File: src/rtl/johnson_pkg.sv
// rtl/johnson_pkg.sv - shared Johnson-code types and decode helpers
package johnson_pkg;

  typedef enum logic [1:0] {
    UNLOCKED = 2'd0,
    ACQUIRE  = 2'd1,
    LOCKED   = 2'd2
  } state_t;

  // Helpers take a zero-extended code plus the real width n, so one
  // package serves every counter width up to JP_MAX_N.
  localparam int JP_MAX_N = 64;

  function automatic logic johnson_legal(input logic [JP_MAX_N-1:0] code, input int n);
    int trans;
    trans = 0;
    for (int i = 0; i < JP_MAX_N - 1; i++) begin
      if (i < n - 1 && code[i] != code[i+1]) trans++;
    end
    return (trans <= 1);
  endfunction

  function automatic int johnson_idx(input logic [JP_MAX_N-1:0] code, input int n);
    int pop;
    pop = 0;
    for (int i = 0; i < JP_MAX_N; i++) begin
      if (i < n && code[i]) pop++;
    end
    return code[0] ? (2 * n - pop) : pop;
  endfunction

endpackage

File: src/rtl/johnson_code_check.sv
// rtl/johnson_code_check.sv - combinational Johnson legality check and phase decode
module johnson_code_check #(
  parameter  int N     = 8,
  localparam int IDX_W = $clog2(2 * N)
) (
  input  logic [N-1:0]     code,
  output logic             legal,
  output logic [IDX_W-1:0] idx
);
  import johnson_pkg::*;

  logic [JP_MAX_N-1:0] w_code_ext;

  assign w_code_ext = JP_MAX_N'(code);
  assign legal      = johnson_legal(w_code_ext, N);
  assign idx        = IDX_W'(johnson_idx(w_code_ext, N));

endmodule

File: src/rtl/johnson_phase_decoder.sv
// rtl/johnson_phase_decoder.sv - Johnson phase decode, lock FSM and error counting
module johnson_phase_decoder #(
  parameter  int N          = 8,
  parameter  int LOCK_COUNT = 3,
  parameter  int ERR_W      = 8,
  localparam int IDX_W      = $clog2(2 * N)
) (
  input  logic             clk,
  input  logic             rst,
  input  logic             in_valid,
  input  logic [N-1:0]     johnson_in,
  output logic             out_valid,
  output logic [IDX_W-1:0] phase_idx,
  output logic [2*N-1:0]   phase_onehot,
  output logic             locked,
  output logic             wrap,
  output logic             illegal,
  output logic             seq_err,
  output logic [ERR_W-1:0] err_count
);
  import johnson_pkg::*;

  localparam int               MC_W     = $clog2(LOCK_COUNT + 1);
  localparam logic [IDX_W-1:0] LAST_IDX = IDX_W'(2 * N - 1);

  state_t           r_state, w_state_nxt;
  logic [MC_W-1:0]  r_match_cnt, w_match_nxt;
  logic [IDX_W-1:0] r_expect, w_expect_nxt;
  logic [IDX_W-1:0] r_phase_idx, w_idx_nxt;
  logic [2*N-1:0]   r_phase_onehot, w_onehot_nxt;
  logic             r_out_valid, w_out_valid_nxt;
  logic             r_wrap, w_wrap_nxt;
  logic             r_illegal, w_illegal_nxt;
  logic             r_seq_err, w_seq_err_nxt;
  logic [ERR_W-1:0] r_err_count, w_err_nxt;
  logic             w_err_event;
  logic             w_legal;
  logic [IDX_W-1:0] w_idx;

  johnson_code_check #(.N(N)) u_check (
    .code  (johnson_in),
    .legal (w_legal),
    .idx   (w_idx)
  );

  always_comb begin
    w_state_nxt     = r_state;
    w_match_nxt     = r_match_cnt;
    w_expect_nxt    = r_expect;
    w_idx_nxt       = r_phase_idx;
    w_onehot_nxt    = r_phase_onehot;
    w_out_valid_nxt = 1'b0;
    w_wrap_nxt      = 1'b0;
    w_illegal_nxt   = 1'b0;
    w_seq_err_nxt   = 1'b0;
    w_err_event     = 1'b0;

    if (in_valid) begin
      if (!w_legal) begin
        w_illegal_nxt = 1'b1;
        w_state_nxt   = UNLOCKED;
        w_match_nxt   = '0;
        w_err_event   = 1'b1;
      end else begin
        w_out_valid_nxt = 1'b1;
        w_idx_nxt       = w_idx;
        w_onehot_nxt    = {{(2*N-1){1'b0}}, 1'b1} << w_idx;
        w_expect_nxt    = (w_idx == LAST_IDX) ? '0 : w_idx + 1'b1;

        unique case (r_state)
          UNLOCKED: begin
            w_match_nxt = MC_W'(1);
            w_state_nxt = (LOCK_COUNT == 1) ? LOCKED : ACQUIRE;
          end
          ACQUIRE: begin
            if (w_idx == r_expect) begin
              if (int'(r_match_cnt) + 1 >= LOCK_COUNT) begin
                w_match_nxt = MC_W'(LOCK_COUNT);
                w_state_nxt = LOCKED;
              end else begin
                w_match_nxt = r_match_cnt + 1'b1;
              end
            end else begin
              // Restart acquisition anchored on the new phase; not an error.
              w_match_nxt = MC_W'(1);
            end
          end
          LOCKED: begin
            if (w_idx == r_expect) begin
              w_wrap_nxt = (w_idx == '0);
            end else begin
              w_seq_err_nxt = 1'b1;
              w_err_event   = 1'b1;
              w_state_nxt   = ACQUIRE;
              w_match_nxt   = MC_W'(1);
            end
          end
          default: begin
            w_state_nxt = UNLOCKED;
            w_match_nxt = '0;
          end
        endcase
      end
    end

    w_err_nxt = (w_err_event && (r_err_count != {ERR_W{1'b1}})) ? r_err_count + 1'b1 : r_err_count;
  end

  always_ff @(posedge clk) begin
    if (rst) begin
      r_state        <= UNLOCKED;
      r_match_cnt    <= '0;
      r_expect       <= '0;
      r_phase_idx    <= '0;
      r_phase_onehot <= '0;
      r_out_valid    <= 1'b0;
      r_wrap         <= 1'b0;
      r_illegal      <= 1'b0;
      r_seq_err      <= 1'b0;
      r_err_count    <= '0;
    end else begin
      r_state        <= w_state_nxt;
      r_match_cnt    <= w_match_nxt;
      r_expect       <= w_expect_nxt;
      r_phase_idx    <= w_idx_nxt;
      r_phase_onehot <= w_onehot_nxt;
      r_out_valid    <= w_out_valid_nxt;
      r_wrap         <= w_wrap_nxt;
      r_illegal      <= w_illegal_nxt;
      r_seq_err      <= w_seq_err_nxt;
      r_err_count    <= w_err_nxt;
    end
  end

  assign out_valid    = r_out_valid;
  assign phase_idx    = r_phase_idx;
  assign phase_onehot = r_phase_onehot;
  assign locked       = (r_state == LOCKED);
  assign wrap         = r_wrap;
  assign illegal      = r_illegal;
  assign seq_err      = r_seq_err;
  assign err_count    = r_err_count;

endmodule
File: config.mk
export PLATFORM = ihp-sg13g2
export DESIGN_NAME = johnson_phase_decoder
export DESIGN_NICKNAME = d
export VERILOG_FILES = /design/src/rtl/johnson_pkg.sv /design/src/rtl/johnson_code_check.sv /design/src/rtl/johnson_phase_decoder.sv
export SDC_FILE = /design/constraint.sdc
export NUM_CORES = 1
export LEC_CHECK = 0
export BUFFER_PORTS_ARGS = -buffer_cell sg13g2_buf_2
export CELL_PAD_IN_SITES_DETAIL_PLACEMENT = 0
export CELL_PAD_IN_SITES_GLOBAL_PLACEMENT = 1
export CORE_ASPECT_RATIO = 0.5
export CORE_MARGIN = 25
export CORE_UTILIZATION = 49
export CTS_CLUSTER_DIAMETER = 100
export DETAILED_ROUTE_END_ITERATION = 6
export GPL_TIMING_DRIVEN = 0
export PLACE_DENSITY_LB_ADDON = 0.05
export SYNTH_ARGS = -nofsm -noshare
export SYNTH_HDL_FRONTEND = slang
export SYNTH_HIERARCHICAL = 1
export SYNTH_SLANG_ARGS = --single-unit
File: constraint.sdc
create_clock -name clk -period 4.25 [get_ports clk]
set_clock_uncertainty 0.15 [all_clocks]
set_input_delay 0.85 -clock clk [delete_from_list [all_inputs] [get_ports clk]]
set_output_delay 0.85 -clock clk [all_outputs]
set_load 0.02 [all_outputs]
## After elaboration in Yosys (flattened, before gate mapping)

Index checks and enable logic that the tools add are counted.

- Bits in registers: 40
- Input bits: 11
- Output and inout bits: 33
- Word-level logic and storage cells: 91

- Add/sub/neg operators: 18
- $lt $le $gt $ge: 2
- Eq/ne operators: 15
- Shift operators: 1
- Muxes and demuxes: 32
- Bitwise gates (word level): 4
- Reductions and logical operators: 9

Operator list:

| operator | number |
|---|---|
| 32-bit by 2-bit adder with 32-bit output (second input constant) | 6 |
| 32-bit 2-to-1 mux | 6 |
| 4-bit 2-to-1 mux | 9 |
| 32-bit by 2-bit less-or-equal comparator with 1-bit output (second input constant) | 1 |
| 4-bit by 2-bit adder with 4-bit output (second input constant) | 6 |
| 1-bit by 4-bit << shifter with 16-bit output (first input constant) | 1 |
| 2-bit 2-to-1 mux | 7 |
| 2-bit case mux with 3 select lines | 2 |
| 3-bit != test (second input constant) | 3 |
| 8-bit by 1-bit adder with 8-bit output (second input constant) | 1 |
| 1-bit 2-to-1 mux | 8 |
| 8-bit != test (second input constant) | 1 |
| 1-bit != test | 7 |
| 5-bit OR reduction | 1 |
| 4-bit by 1-bit adder with 4-bit output (second input constant) | 1 |
| 4-bit equality test | 1 |
| 4-bit equality test (second input constant) | 1 |
| 4-bit logical NOT | 1 |
| 1-bit inverter | 4 |
| 2-bit AND reduction | 2 |
| 4-bit AND reduction | 1 |
| 1-bit by 4-bit subtractor with 4-bit output (first input constant) | 1 |
| 2-bit by 1-bit adder with 3-bit output (second input constant) | 1 |
| 3-bit by 2-bit greater-or-equal comparator with 1-bit output (second input constant) | 1 |
| other kinds (8) | 8 |

## Depth between registers and ports, before layout

Gate-level depths: netlist of run 1.

- Word-level depth: 23
- Depth in mapped cells: 14
- Depth with buffers taken out: 11

## Cells and area by module

Netlist of run 1, hierarchy kept.

By module, submodules not included:

| module | times used | cells each | area an instance (um2) | seq. area each (um2) |
|---|---|---|---|---|
| johnson_phase_decoder | 1 | 225 | 3773.5 | 1959.6 |
| johnson_code_check | 1 | 81 | 852.7 | 0.0 |

## Least setup slack after synthesis of run 1

OpenSTA, ideal clock, no wires.

- Kind: input to register
- From: input johnson_in[1]
- To: register r_err_count[0], in the netlist err_count[0]
- Library setup time: 0.122 ns
- Arrival time: 2.582 ns
- Data required time: 3.978 ns
- Slack: 1.396 ns
- Cell stages on the path: 13
- Buffers on the path: 2
- Cell sequence: buf_8 -> xnor2_1 -> xnor2_1 -> xnor2_1 -> a21oi_1 -> or3_1 -> a21oi_1 -> xor2_1 -> xnor2_1 -> and4_1 -> buf_8 -> a221oi_1 -> mux2_1

- Cells in the longest elaborated chain, start to end: 21
- Elaborated cells between the ends (all ways): 37
- Those cells by class: add/sub: 13; order compare: 1; eq/ne: 3; mux: 19; reduce/logical: 1

RTL lines:

| element | RTL line | RTL |
|---|---|---|
| start, declared | johnson_phase_decoder.sv:11 | `input logic [N-1:0] johnson_in,` |
| 4-bit 2-to-1 mux (*) | johnson_pkg.sv:27 | `if (i < n && code[i]) pop++;` |
| 4-bit by 2-bit adder with 4-bit output | johnson_pkg.sv:27 |  |
| 4-bit 2-to-1 mux (*) | johnson_pkg.sv:27 |  |
| 4-bit by 2-bit adder with 4-bit output | johnson_pkg.sv:27 |  |
| 4-bit 2-to-1 mux (*) | johnson_pkg.sv:27 |  |
| 4-bit by 2-bit adder with 4-bit output | johnson_pkg.sv:27 |  |
| 4-bit 2-to-1 mux (*) | johnson_pkg.sv:27 |  |
| 4-bit by 2-bit adder with 4-bit output | johnson_pkg.sv:27 |  |
| (+6 left out) | - |  |
| 4-bit 2-to-1 mux (*) | johnson_pkg.sv:29 | `return code[0] ? (2 * n - pop) : pop;` |
| net w_idx[1] | johnson_phase_decoder.sv:38 | `logic [IDX_W-1:0] w_idx;` |
| 4-bit equality test (*) | johnson_phase_decoder.sv:89 | `if (w_idx == r_expect) begin` |
| 1-bit 2-to-1 mux (*) | johnson_phase_decoder.sv:89 |  |
| 1-bit 2-to-1 mux (*) | - |  |
| 1-bit 2-to-1 mux (*) | johnson_phase_decoder.sv:59 | `if (!w_legal) begin` |
| 1-bit 2-to-1 mux (*) | johnson_phase_decoder.sv:58 | `if (in_valid) begin` |
| 1-bit logical AND (*) | johnson_phase_decoder.sv:106 | `w_err_nxt = (w_err_event && (r_err_count != {ERR_W{1'b1}})) ? r_err_count + 1'b1 : r_err_count;` |
| end signal, assigned | johnson_phase_decoder.sv:131 | `r_err_count <= w_err_nxt;` |
| end, declared | johnson_phase_decoder.sv:35 | `logic [ERR_W-1:0] r_err_count, w_err_nxt;` |

The timed path passes the listed nets; every way through them passes the cells marked *.
A chain may end at the register's enable or synchronous reset.

## Worst setup path after layout of run 1

- From: input johnson_in[0]
- To: register r_err_count[3], in the netlist err_count[3]

- Cells in the longest elaborated chain, start to end: 23
- Elaborated cells between the ends (all ways): 38
- Those cells by class: add/sub: 14; order compare: 1; eq/ne: 2; mux: 20; reduce/logical: 1

RTL lines:

| element | RTL line |
|---|---|
| 1-bit 2-to-1 mux | johnson_pkg.sv:27 |
| 1-bit by 1-bit adder with 2-bit output | johnson_pkg.sv:27 |
| 4-bit 2-to-1 mux | johnson_pkg.sv:27 |
| 4-bit by 2-bit adder with 4-bit output | johnson_pkg.sv:27 |
| 4-bit 2-to-1 mux | johnson_pkg.sv:27 |
| 4-bit by 2-bit adder with 4-bit output | johnson_pkg.sv:27 |
| 4-bit 2-to-1 mux | johnson_pkg.sv:27 |
| 4-bit by 2-bit adder with 4-bit output | johnson_pkg.sv:27 |
| (+8 left out) | - |
| 4-bit 2-to-1 mux (*) | johnson_pkg.sv:29 |
| net w_idx[1] | johnson_phase_decoder.sv:38 |
| 4-bit equality test (*) | johnson_phase_decoder.sv:89 |
| 1-bit 2-to-1 mux (*) | johnson_phase_decoder.sv:89 |
| 1-bit 2-to-1 mux (*) | - |
| 1-bit 2-to-1 mux (*) | johnson_phase_decoder.sv:59 |
| 1-bit 2-to-1 mux (*) | johnson_phase_decoder.sv:58 |
| 1-bit logical AND (*) | johnson_phase_decoder.sv:106 |

Marks and branches as above.

==> summary.md, run 1 <==
| Metric | Value |
|---|---|
| First-pass GRT wire length | `15460 um` |
| Detailed Route WL | `9474 um` |
| Chip Width | `187.4 um` |
| Worst slew pin tran | `367.8 ps` |
| Internal power | `661.2 uW` |
| Comb power frac | `0.186` |
| Die ar. | `22250 um2` |
| WL Metal3 | `4187 um` |
| Max-slew headroom | `0.8533` |
| DR vias | `2432` |
| CTS tree | `done` |
| Pins over their fanout limit | `0` |
| PostCTS Resize Cnt | `0` |
| Peak supply drop | `1.258 mV` |
| Max Cap Viol | `0` |
| Clock Latency Late Sink | `230 ps` |
| Share of layout cells above drive strength 1 | `0.1425` |
| Initial antenna violation count | `0` |
| Reg clk slew, reported paths | `40 ps` |
| Vias/cell | `5.874` |
| Pwr per Cell Area | `152.2 nW/um2` |
| Static Leakage | `0.2244 uW` |
| RSZ-0062 raised after global routing | `no` |
| H-tree levels | `3` |
| Height of the die | `118.7 um` |
| Minimum clock period | `3349 ps` |
| NumNets Final | `427` |
| CTS sink cnt | `40` |
| Core Area | `8791 um2` |
| Crit Path Class | `in2reg` |
| Post-Syn Instances | `306` |
| Area growth syn-to-layout | `19.80%` |
| GRT Total Usage | `0.05959` |
| Setup TNS | `0 ps` |
| Root buffer cell | `buf_4` |
| Fill cells | `480` |
| Worst setup EP type | `register` |
| Final hold violations | `0` |
| Peak Freq | `0.2986 GHz` |
| CTS Buffer Depth | `2` |
| Wl on Metal2 | `4864 um` |
| Crit path launch type | `input port` |
| Number of I/O port buffers | `37` |
| Setup bufs post-CTS | `0` |
| Diode count | `0` |
| Row count | `17` |
| Initial DRC count | `214` |
| DP HPWL | `7525 um` |
| DR pass1 iterations | `4` |
| Worst hold-check path type | `reg2reg` |
| GRT Residual Overflow | `0` |
| WL per Instance | `22.88 um` |
| Number of global-route vias before repair | `2551` |
| Hold Buf Count CTS | `0` |
| Seq pwr share | `0.621` |
| Net Sw Frac | `0.2159` |
| Overall Power | `843.6 uW` |
| Post-synthesis cell type count | `29` |
| Critical Path AT | `3280 ps` |
| CP required | `4180 ps` |
| Setup violators final | `0` |
| Max Slew Vio Count | `0` |
| Outcome | `finished clean` |
| Metal4 WL | `422 um` |
| TritonCTS Buffers | `9` |
| CP max FO | `8` |
| # Taps | `0` |
| Clock power share | `0.194` |
| Register bit total from synthesis | `40` |
| Mapped Avg Cell Area | `15.12 um2` |
| Antenna Nets Post-Route | `0` |
| Period Utilization, post-route | `0.7880` |
| Largest net degree at the start of global routing | `9` |
| Sequential fraction of the synthesis area | `0.4236` |
| Psw | `182.1 uW` |
| Syn Std Cell Area | `4627 um2` |
| Placer Congestion | `0.4846` |
| Initial Utilization | `0.5263` |
| # DRC | `0` |
| Yosys warnings | `4` |
| # IOs | `44` |
[logic make-up (layout without fill, tap and decap cells)]
kind of cell	count (synthesis)	after routing	synth area share
flops	40	40	0.4236
other cells	1	40	0.001569
compound gates	74	74	0.1654
simple gates	133	133	0.2534
buf+inv	36	105	0.08236
xor+xnor	16	16	0.05020
mux	6	6	0.02353
[area by class of cell]
| class | count | area [um2] | area share |
|---|---|---|---|
| plain buffers | 25 | 321.1 | 0.05794 |
| clock buffers | 9 | 130.6 | 0.02357 |
| inverters | 11 | 59.88 | 0.01080 |
| multi-input cells | 229 | 2279 | 0.4111 |
| flip-flops and latches | 40 | 1960 | 0.3535 |
| tie cells | 40 | 290.3 | 0.05237 |
| repair buffers | 60 | 502.6 | 0.09067 |
[cell usage after synthesis]
| cell | n | share of area |
|---|---|---|
| a21o_1 | 3 | 0.0082 |
| a21oi_1 | 24 | 0.047 |
| a221oi_1 | 10 | 0.031 |
| a22oi_1 | 16 | 0.038 |
| and2_1 | 11 | 0.022 |
| and3_1 | 4 | 0.011 |
| and4_1 | 4 | 0.013 |
| buf_1 | 13 | 0.020 |
| buf_2 | 2 | 0.0039 |
| buf_4 | 3 | 0.0094 |
| buf_8 | 7 | 0.036 |
| dfrbpq_1 | 40 | 0.42 |
| inv_1 | 11 | 0.013 |
| mux2_1 | 6 | 0.024 |
| nand2_1 | 24 | 0.038 |
| nand2b_1 | 9 | 0.018 |
| nand3_1 | 10 | 0.020 |
| nand3b_1 | 2 | 0.0055 |
| nand4_1 | 10 | 0.024 |
| nor2_1 | 38 | 0.060 |
| nor2b_1 | 11 | 0.022 |
| nor3_1 | 5 | 0.0098 |
| nor4_1 | 2 | 0.0047 |
| o21ai_1 | 21 | 0.041 |
| or3_1 | 2 | 0.0055 |
| or3_2 | 1 | 0.0031 |
| tiehi | 1 | 0.0016 |
| xnor2_1 | 11 | 0.035 |
| xor2_1 | 5 | 0.016 |
[per-stage QoR]
step	worst slack [ps]	hold WS, ps	std cells	cell area, um2	utilization
floorplan	1396	135.7	345	4910	-
global placement	1068	137.4	382	5245	0.5967
detailed placement	679.7	141.0	405	5412	0.6157
CTS	911.2	152.1	414	5543	0.6305
global route	711.2	162.4	414	5543	0.6305
finish	900.8	150.8	414	5543	0.6305
[power groups by stage]
stage / clock, uW / sequential, uW / combinational [uW]
after floorplan: 0 / 532 / 114
after global placement: 0 / 530 / 148
after detailed placement: 0 / 530 / 155
after CTS: 166 / 524 / 156
after global routing: 182 / 524 / 173
final: 163 / 524 / 157
[worst paths after layout]
kind / from / end / slack, ps / cells past startpoint
worst min-delay path: phase_idx[1] / phase_idx[1] / 150 / 2
worst min register to register: phase_idx[1] / phase_idx[1] / 150 / 2
worst max-delay path: johnson_in[0] / err_count[3] / 900 / 15
worst max register to register: r_state[0] / err_count[0] / 2780 / 7
[critical path, cell delays in order]
cell,delay [ps]
buf_2,60
buf_1,160
xnor2_1,140
xnor2_1,120
xnor2_1,280
a21oi_1,160
or3_1,160
a21oi_1,80
xor2_1,300
xnor2_1,180
and4_1,230
buf_8,100
buf_1,170
o21ai_1,130
a221oi_1,170
[cell usage in the layout, fill, tap and decap left out, drive strengths merged]
cell     n
dfrbpq  40
mux2     6
nand2b   9
inv     11
and3     4
nor2b   11
a21oi   24
tiehi   40
nand2   24
a22oi   16
nor3     5
a21o     3
nand3b   2
nand3   10
o21ai   21
and4     4
and2    11
nor2    38
buf     94
xnor2   11
nand4   10
a221oi  10
xor2     5
or3      3
nor4     2
[routing by layer]
| metal | GRT usage | vias to the layer above | share of wire |
|---|---|---|---|
| Metal5 | 0 | - | 0 |
| Metal4 | 0 | 0 | 0.045 |
| Metal3 | 0.09553 | 81 | 0.44 |
| Metal2 | 0.1496 | 1072 | 0.51 |
| Metal1 | - | 1279 | - |
[state kept, by name (all words and copies together) (netlist names)]
signal and cells:
err_count 8, illegal 1, out_valid 1, phase_idx 4
phase_onehot 16, r_expect 4, r_match_cnt 2, r_state 2
seq_err 1, wrap 1
Power figures use the tool's default switching activity.
==> run 2, diff against run 1 <==
CORE_UTILIZATION = 41   (was 49)
clock period = 2.9 ns   (was 4.25 ns; I/O delays follow)
==> run 2 against run 1 <==
Net effect: sequential power grew 47%; worst setup slack lost 800 ps; design area grew 4.6%; clock power grew 130%; wire length grew 9.5%; critical path depth grew 2; non-clock buffer count grew 14; power grew 66%; global-route usage shrank 0.32 points; critical endpoint unchanged.
==> summary.md, run 2 (synthesized netlist as in run 1, its figures left out) <==
| Metric | Value |
|---|---|
| GRT Residual Overflow | `0 (unchanged)` |
| Most common cell after layout, fill and taps aside | `buf_2` |
| FF-to-FF setup slack | `1390 ps (-1390 ps)` |
| Critical path buffers and inverters | `6 (+2)` |
| Worst hold-check path type | `reg2reg` |
| # Taps | `0 (unchanged)` |
| Crit-path cells | `buf_2 > buf_1 > buf_1 > nor2_1 > nor3_1 > a221oi_1 > o21ai_1 > or3_1 > a22oi_1 > xor2_1 > buf_8 > xnor2_1 > and4_1 > buf_8 > buf_4 > o21ai_1 > a221oi_1` |
| Most frequent cells in the layout | `buf_2 (42), buf_1 (41), dfrbpq_1 (40), tiehi (40), nor2_1 (38)` |
| Row count | `19 (+2)` |
| DR vias | `2502 (+2.9%)` |
| Initial DRC count | `155 (-28%)` |
| GRT Total Usage | `0.05637 (-0.003214)` |
| Number of global-route vias before repair | `2565 (+0.55%)` |
| Comb power frac | `0.186 (about the same)` |
| Period Utilization, post-route | `0.9650` |
| Seq pwr share | `0.551 (-0.070)` |
| Metal4 WL | `411 um (-2.6%)` |
| R2R Path End | `err_count[5]` |
| Critical path's slowest cell | `and4_1` |
| Overall Power | `1398 uW (+66%)` |
| NumNets Final | `441 (+3.3%)` |
| CTS Buffer Depth | `2 (unchanged)` |
| DP HPWL | `7803 um (+3.7%)` |
| Worst hold path depth | `2 (unchanged)` |
| Max Cap Viol | `0 (unchanged)` |
| Number of I/O port buffers | `37 (unchanged)` |
| Setup WS post-layout | `101.6 ps (-799.2 ps)` |
| First-pass GRT wire length | `16220 um (+4.9%)` |
| Outcome | `finished clean` |
| Area growth syn-to-layout | `25.37%` |
| CP required | `2770 ps (-1410 ps)` |
| Reg clk slew, reported paths | `30 ps (about the same)` |
| Detailed Route WL | `10370 um (+9.5%)` |
| Worst R2R Path Depth | `7 (unchanged)` |
| Max Slew Vio Count | `0 (unchanged)` |
| Final hold violations | `0 (unchanged)` |
| Peak Freq | `0.3574 GHz` |
| Worst flop-to-flop path startpoint | `r_state[1]` |
| Minimum clock period | `2798 ps` |
| Hold path startpoint | `phase_idx[0]` |
| # DRC | `0 (unchanged)` |
| Worst setup EP type | `register` |
| Crit path launch type | `input port` |
| Setup violators final | `0 (unchanged)` |
| H-tree levels | `3 (unchanged)` |
| Top Family by Delay on Critical Path | `compound AO/OA/AOI/OAI gates` |
| Die ar. | `25050 um2 (+13%)` |
| Initial Utilization | `0.4302 (-0.09615)` |
| Initial antenna violation count | `0 (unchanged)` |
| Height of the die | `125.1 um (+5.4%)` |
| Root buffer cell | `buf_8` |
| Share of layout cells above drive strength 1 | `0.1659 (+0.02338)` |
| Slowest cell delay on critical path | `200 ps (-100 ps)` |
| Psw | `291.9 uW (+60%)` |
| TritonCTS Buffers | `9 (unchanged)` |
| Diode count | `0 (unchanged)` |
| Max-slew headroom | `0.8509 (-0.002404)` |
| Peak supply drop | `1.729 mV (+37%)` |
| Wl on Metal2 | `5517 um (+13%)` |
| Core Area | `10760 um2 (+22%)` |
| Net Sw Frac | `0.2088 (-0.007107)` |
| Crit Path Class | `in2reg` |
| WL Metal3 | `4444 um (+6.1%)` |
| Largest register FFs | `16 (unchanged)` |
| Worst slew pin tran | `373.8 ps (+6.028 ps)` |
| Static Leakage | `0.3429 uW (+53%)` |
| Setup TNS | `0 ps (unchanged)` |
| Area after DPL | `5412 um2 (unchanged)` |
| Placer Congestion | `0.5053 (+4.3%)` |
| Clock Latency Late Sink | `170 ps (-60 ps)` |
| Internal power | `1106 uW (+67%)` |
| Hold Buf Count CTS | `0 (unchanged)` |
| Pwr per Cell Area | `241.0 nW/um2 (+58%)` |
| Antenna Nets Post-Route | `0 (unchanged)` |
| Critical Path AT | `2670 ps (-610 ps)` |
| Clock power share | `0.262 (+0.068)` |
| Final Cell Area | `5801 um2 (+4.6%)` |
| Setup slack at placement | `-444.0 ps (-1124 ps)` |
| CTS sink cnt | `40 (unchanged)` |
| # IOs | `44 (unchanged)` |
| CP max FO | `8 (unchanged)` |
| WL per Instance | `24.23 um (+5.9%)` |
| Vias/cell | `5.846 (-0.49%)` |
| DR pass1 iterations | `4 (unchanged)` |
| Chip Width | `200.2 um (+6.8%)` |
| CTS tree | `done` |
| Fin util | `0.5393 (-0.09124)` |
| Top layer in use | `Metal4` |
| Hold Crit Endpoint | `phase_idx[0]` |
| Pins over their fanout limit | `0 (unchanged)` |
| Largest net degree at the start of global routing | `9 (unchanged)` |
## run 2: through the flow
| stage | std cells | hold slack (ps) |
|---|---|---|
| 6_report | 428 | 147.1 |
| 5_1_grt | 428 | 169.0 |
| 4_1_cts | 418 | 149.7 |
| 3_5_place_dp | 405 | 142.1 |
| 3_3_place_gp | 382 | 138.9 |
| 2_1_floorplan | 345 | 135.7 |
## run 2: area by class of cell
cell class                      count  area, um2
Sequential cell                    40       1960
Inverter                           11      59.88
Tie cell                           40      290.3
Clock buffer                        9      212.3
Fill cell                         611       4955
Timing Repair Buffer               75      669.5
Buffer                             24      313.9
Multi-Input combinational cell    229       2295
## run 2: how the worst max path moves through the flow
| stage | cells past startpoint | from | slack [ps] | endpoint |
|---|---|---|---|---|
| global route | 16 | johnson_in[5] | -50 | err_count[3] |
| CTS | 17 | johnson_in[2] | 0.1 | err_count[3] |
| finish | 17 | johnson_in[3] | 100 | err_count[3] |
| detailed placement | 15 | johnson_in[0] | -440 | err_count[3] |
| global placement | 13 | johnson_in[0] | -90 | err_count[2] |
| floorplan | 13 | johnson_in[1] | 320 | err_count[0] |
## run 2: repair_timing
item	CTS	global route
gates resized for setup	2	14
setup endpoints to repair	10	11
pin swaps	1	14
setup buffers	4	11
## run 2: power groups by stage
stage                     sequential [uW]  combinational, uW  clock [uW]
final                                 771                261         367
after global routing                  771                289         398
after CTS                             770                239         377
after detailed placement              777                229           0
after global placement                777                221           0
after floorplan                       780                167           0
## run 2: tightest hold or removal path: stages (launching register included)
cell and delay, ps:
dfrbpq_1 170, nand2_1 30, a21oi_1 50
## run 2: metal layers
layer	GRT usage	vias to the layer above
Metal2	0.1418	1121
Metal5	0	-
Metal1	-	1313
Metal3	0.08656	68
Metal4	0.003376	0
==> run 3, diff against run 2 <==
CTS_BUF_LIST = sg13g2_buf_16   (was not set)
REMOVE_ABC_BUFFERS = 1   (was not set)
SLEW_MARGIN = 0   (was not set)
==> run 3 against run 2 <==
Net effect: highest routed layer unchanged; flip-flop and latch count stayed put; sequential share of layout area is 0.12 points higher; largest cell class unchanged; via count is 3.2% lower; global-route usage is 0.25 points lower; clock-buffer cell count stayed put; power is 18% higher; sequential power hardly changed; largest power group unchanged.
==> summary.md, run 3 (synthesized netlist as in run 1, its figures left out) <==
| Metric | Value |
|---|---|
| First-pass GRT wire length | `15600 um (-3.9%)` |
| Final hold violations | `0 (unchanged)` |
| Root buffer cell | `buf_16` |
| Diode count | `0 (unchanged)` |
| Number of I/O port buffers | `43 (+16%)` |
| Area growth syn-to-layout | `24.94%` |
| Number of global-route vias before repair | `2478 (-3.4%)` |
| Crit-path cells | `buf_2 > buf_1 > xor2_1 > mux2_1 > a221oi_1 > o21ai_1 > buf_2 > or3_1 > a22oi_1 > xor2_1 > xnor2_1 > and4_2 > buf_4 > nand3_1 > a221oi_1` |
| Fill cells | `615 (+0.65%)` |
| GRT Total Usage | `0.05390 (-0.002470)` |
| Largest register FFs | `16 (unchanged)` |
| Clock Latency Late Sink | `160 ps (about the same)` |
| WL per Instance | `23.18 um (-4.3%)` |
| Most common cell after layout, fill and taps aside | `buf_2` |
| Placer Congestion | `0.5006 (-0.93%)` |
| Chip Width | `200.2 um (unchanged)` |
| Setup TNS | `0 ps (unchanged)` |
| Internal power | `1318 uW (+19%)` |
| Crit path launch type | `input port` |
| Worst setup EP type | `register` |
| Max-slew headroom | `0.8963 (+0.04533)` |
| Core Area | `10760 um2 (unchanged)` |
| Peak supply drop | `5.288 mV (+210%)` |
| CTS sink cnt | `40 (unchanged)` |
| CP required | `2760 ps (about the same)` |
| Critical Path AT | `2610 ps (-60 ps)` |
| Outcome | `finished clean` |
| Static Leakage | `0.3436 uW (+0.19%)` |
| Critical path buffers and inverters | `4 (-2)` |
| Row count | `19 (unchanged)` |
| Overall Power | `1647 uW (+18%)` |
| Hold Buf Count CTS | `0 (unchanged)` |
| Net Sw Frac | `0.1997 (-0.009096)` |
| Die ar. | `25050 um2 (unchanged)` |
| Initial Utilization | `0.4302 (unchanged)` |
| Vias/cell | `5.808 (-0.64%)` |
| Comb power frac | `0.147 (-0.039)` |
| Critical path's slowest cell | `and4_2` |
| Placed cell count | `397 (-2.0%)` |
| Crit Path Class | `in2reg` |
| Period Utilization, post-route | `0.9481 (-0.01690)` |
| Initial antenna violation count | `0 (unchanged)` |
| Worst hold-check path type | `reg2reg` |
| Worst slew pin tran | `260.1 ps (-113.7 ps)` |
| Peak Freq | `0.3637 GHz (+1.8%)` |
| Share of layout cells above drive strength 1 | `0.1487 (-0.01721)` |
| Initial DRC count | `207 (+34%)` |
| Final Cell Area | `5781 um2 (-0.34%)` |
| Height of the die | `125.1 um (unchanged)` |
| Pwr per Cell Area | `284.9 nW/um2 (+18%)` |
| WHS | `143.0 ps (-4.082 ps)` |
| GRT Residual Overflow | `0 (unchanged)` |
| CP max FO | `8 (unchanged)` |
| Most frequent cells in the layout | `buf_2 (45), dfrbpq_1 (40), tiehi (40), nor2_1 (38), buf_1 (37)` |
| RSZ-0062 raised after global routing | `yes` |
| H-tree levels | `3 (unchanged)` |
| Setup violators final | `0 (unchanged)` |
| Max Slew Vio Count | `0 (unchanged)` |
| Area after DPL | `5225 um2 (-3.5%)` |
| Detailed Route WL | `9666 um (-6.8%)` |
| Top Family by Delay on Critical Path | `compound AO/OA/AOI/OAI gates` |
| Seq pwr share | `0.468 (-0.083)` |
| # Taps | `0 (unchanged)` |
| Clock power share | `0.385 (+0.123)` |
| DR pass1 iterations | `4 (unchanged)` |
| CTS tree | `done` |
| NumNets Final | `430 (-2.5%)` |
| Psw | `328.9 uW (+13%)` |
| DP HPWL | `7544 um (-3.3%)` |
| CTS Buffer Depth | `2 (unchanged)` |
| Reg clk slew, reported paths | `20 ps (about the same)` |
| Minimum clock period | `2749 ps (-49.01 ps)` |
| Final Non-Filler Cells | `417 (-2.6%)` |
| Slowest cell delay on critical path | `200 ps (about the same)` |
| Max Cap Viol | `0 (unchanged)` |
| TritonCTS Buffers | `9 (unchanged)` |
| # IOs | `44 (unchanged)` |
| DR vias | `2422 (-3.2%)` |
| # DRC | `0 (unchanged)` |
| Pins over their fanout limit | `0 (unchanged)` |
| Antenna Nets Post-Route | `0 (unchanged)` |
| Largest net degree at the start of global routing | `9 (unchanged)` |
## run 3: cell types whose count changed in the layout (fill, tap and decap cells not counted), moves of 3 or more
cell | previous run | this run
buf_2 | 42 | 45
buf_8 | 17 | 2
buf_1 | 41 | 37
buf_16 | 0 | 9
buf_4 | 8 | 4
## run 3: what timing repair did
item	4_1_cts	5_1_grt
setup buffers	5	6
pin swaps	2	7
resized for setup	5	3
endpoints found under the setup margin	21	14
## run 3: per-layer routing
| layer | vias up | GRT usage | wire length (um) |
|---|---|---|---|
| Metal1 | 1288 | - | - |
| Metal4 | 0 | 0.001599 | 259 |
| Metal3 | 55 | 0.08907 | 4415 |
| Metal2 | 1079 | 0.1292 | 4992 |
| Metal5 | - | 0 | 0 |
## run 3: per-stage QoR
stage	utilization	setup WS [ps]
3_3_place_gp	0.4629	-331.6
4_1_cts	0.5280	1.943
2_1_floorplan	-	284.1
3_5_place_dp	0.4858	-748.9
5_1_grt	0.5374	-1.554
6_report	0.5374	150.6
## run 3: cell type report
type | instances | area (um2) | share of cell area
Clock buffer | 9 | 408.2 | 0.07062
Inverter | 11 | 59.88 | 0.01036
Timing Repair Buffer | 88 | 782.0 | 0.1353
Tie cell | 40 | 290.3 | 0.05022
Sequential cell | 40 | 1960 | 0.3390
Multi-Input combinational cell | 229 | 2281 | 0.3945
## run 3: path summary, 6_finish.rpt
check	startpoint	end	slack, ps	cells past startpoint
worst max-delay path	johnson_in[2]	r_match_cnt[1]	150	15
worst max register to register	r_state[1]	err_count[4]	1380	6
worst min-delay path	phase_onehot[0]	phase_onehot[0]	140	2
worst min register to register	phase_onehot[0]	phase_onehot[0]	140	2
## run 3: tightest hold or removal path, stage by stage, from the launching register on
cell,delay (ps)
dfrbpq_1,170
nand2_1,30
a21oi_1,50
## run 3: power by group through the flow
| stage | Sequential, uW | Combinational (uW) | Clock, uW |
|---|---|---|---|
| 2_1_floorplan | 780 | 129 | 0 |
| 3_3_place_gp | 777 | 191 | 0 |
| 3_5_place_dp | 777 | 205 | 0 |
| 4_1_cts | 771 | 218 | 644 |
| 5_1_grt | 773 | 271 | 665 |
| 6_report | 771 | 242 | 634 |
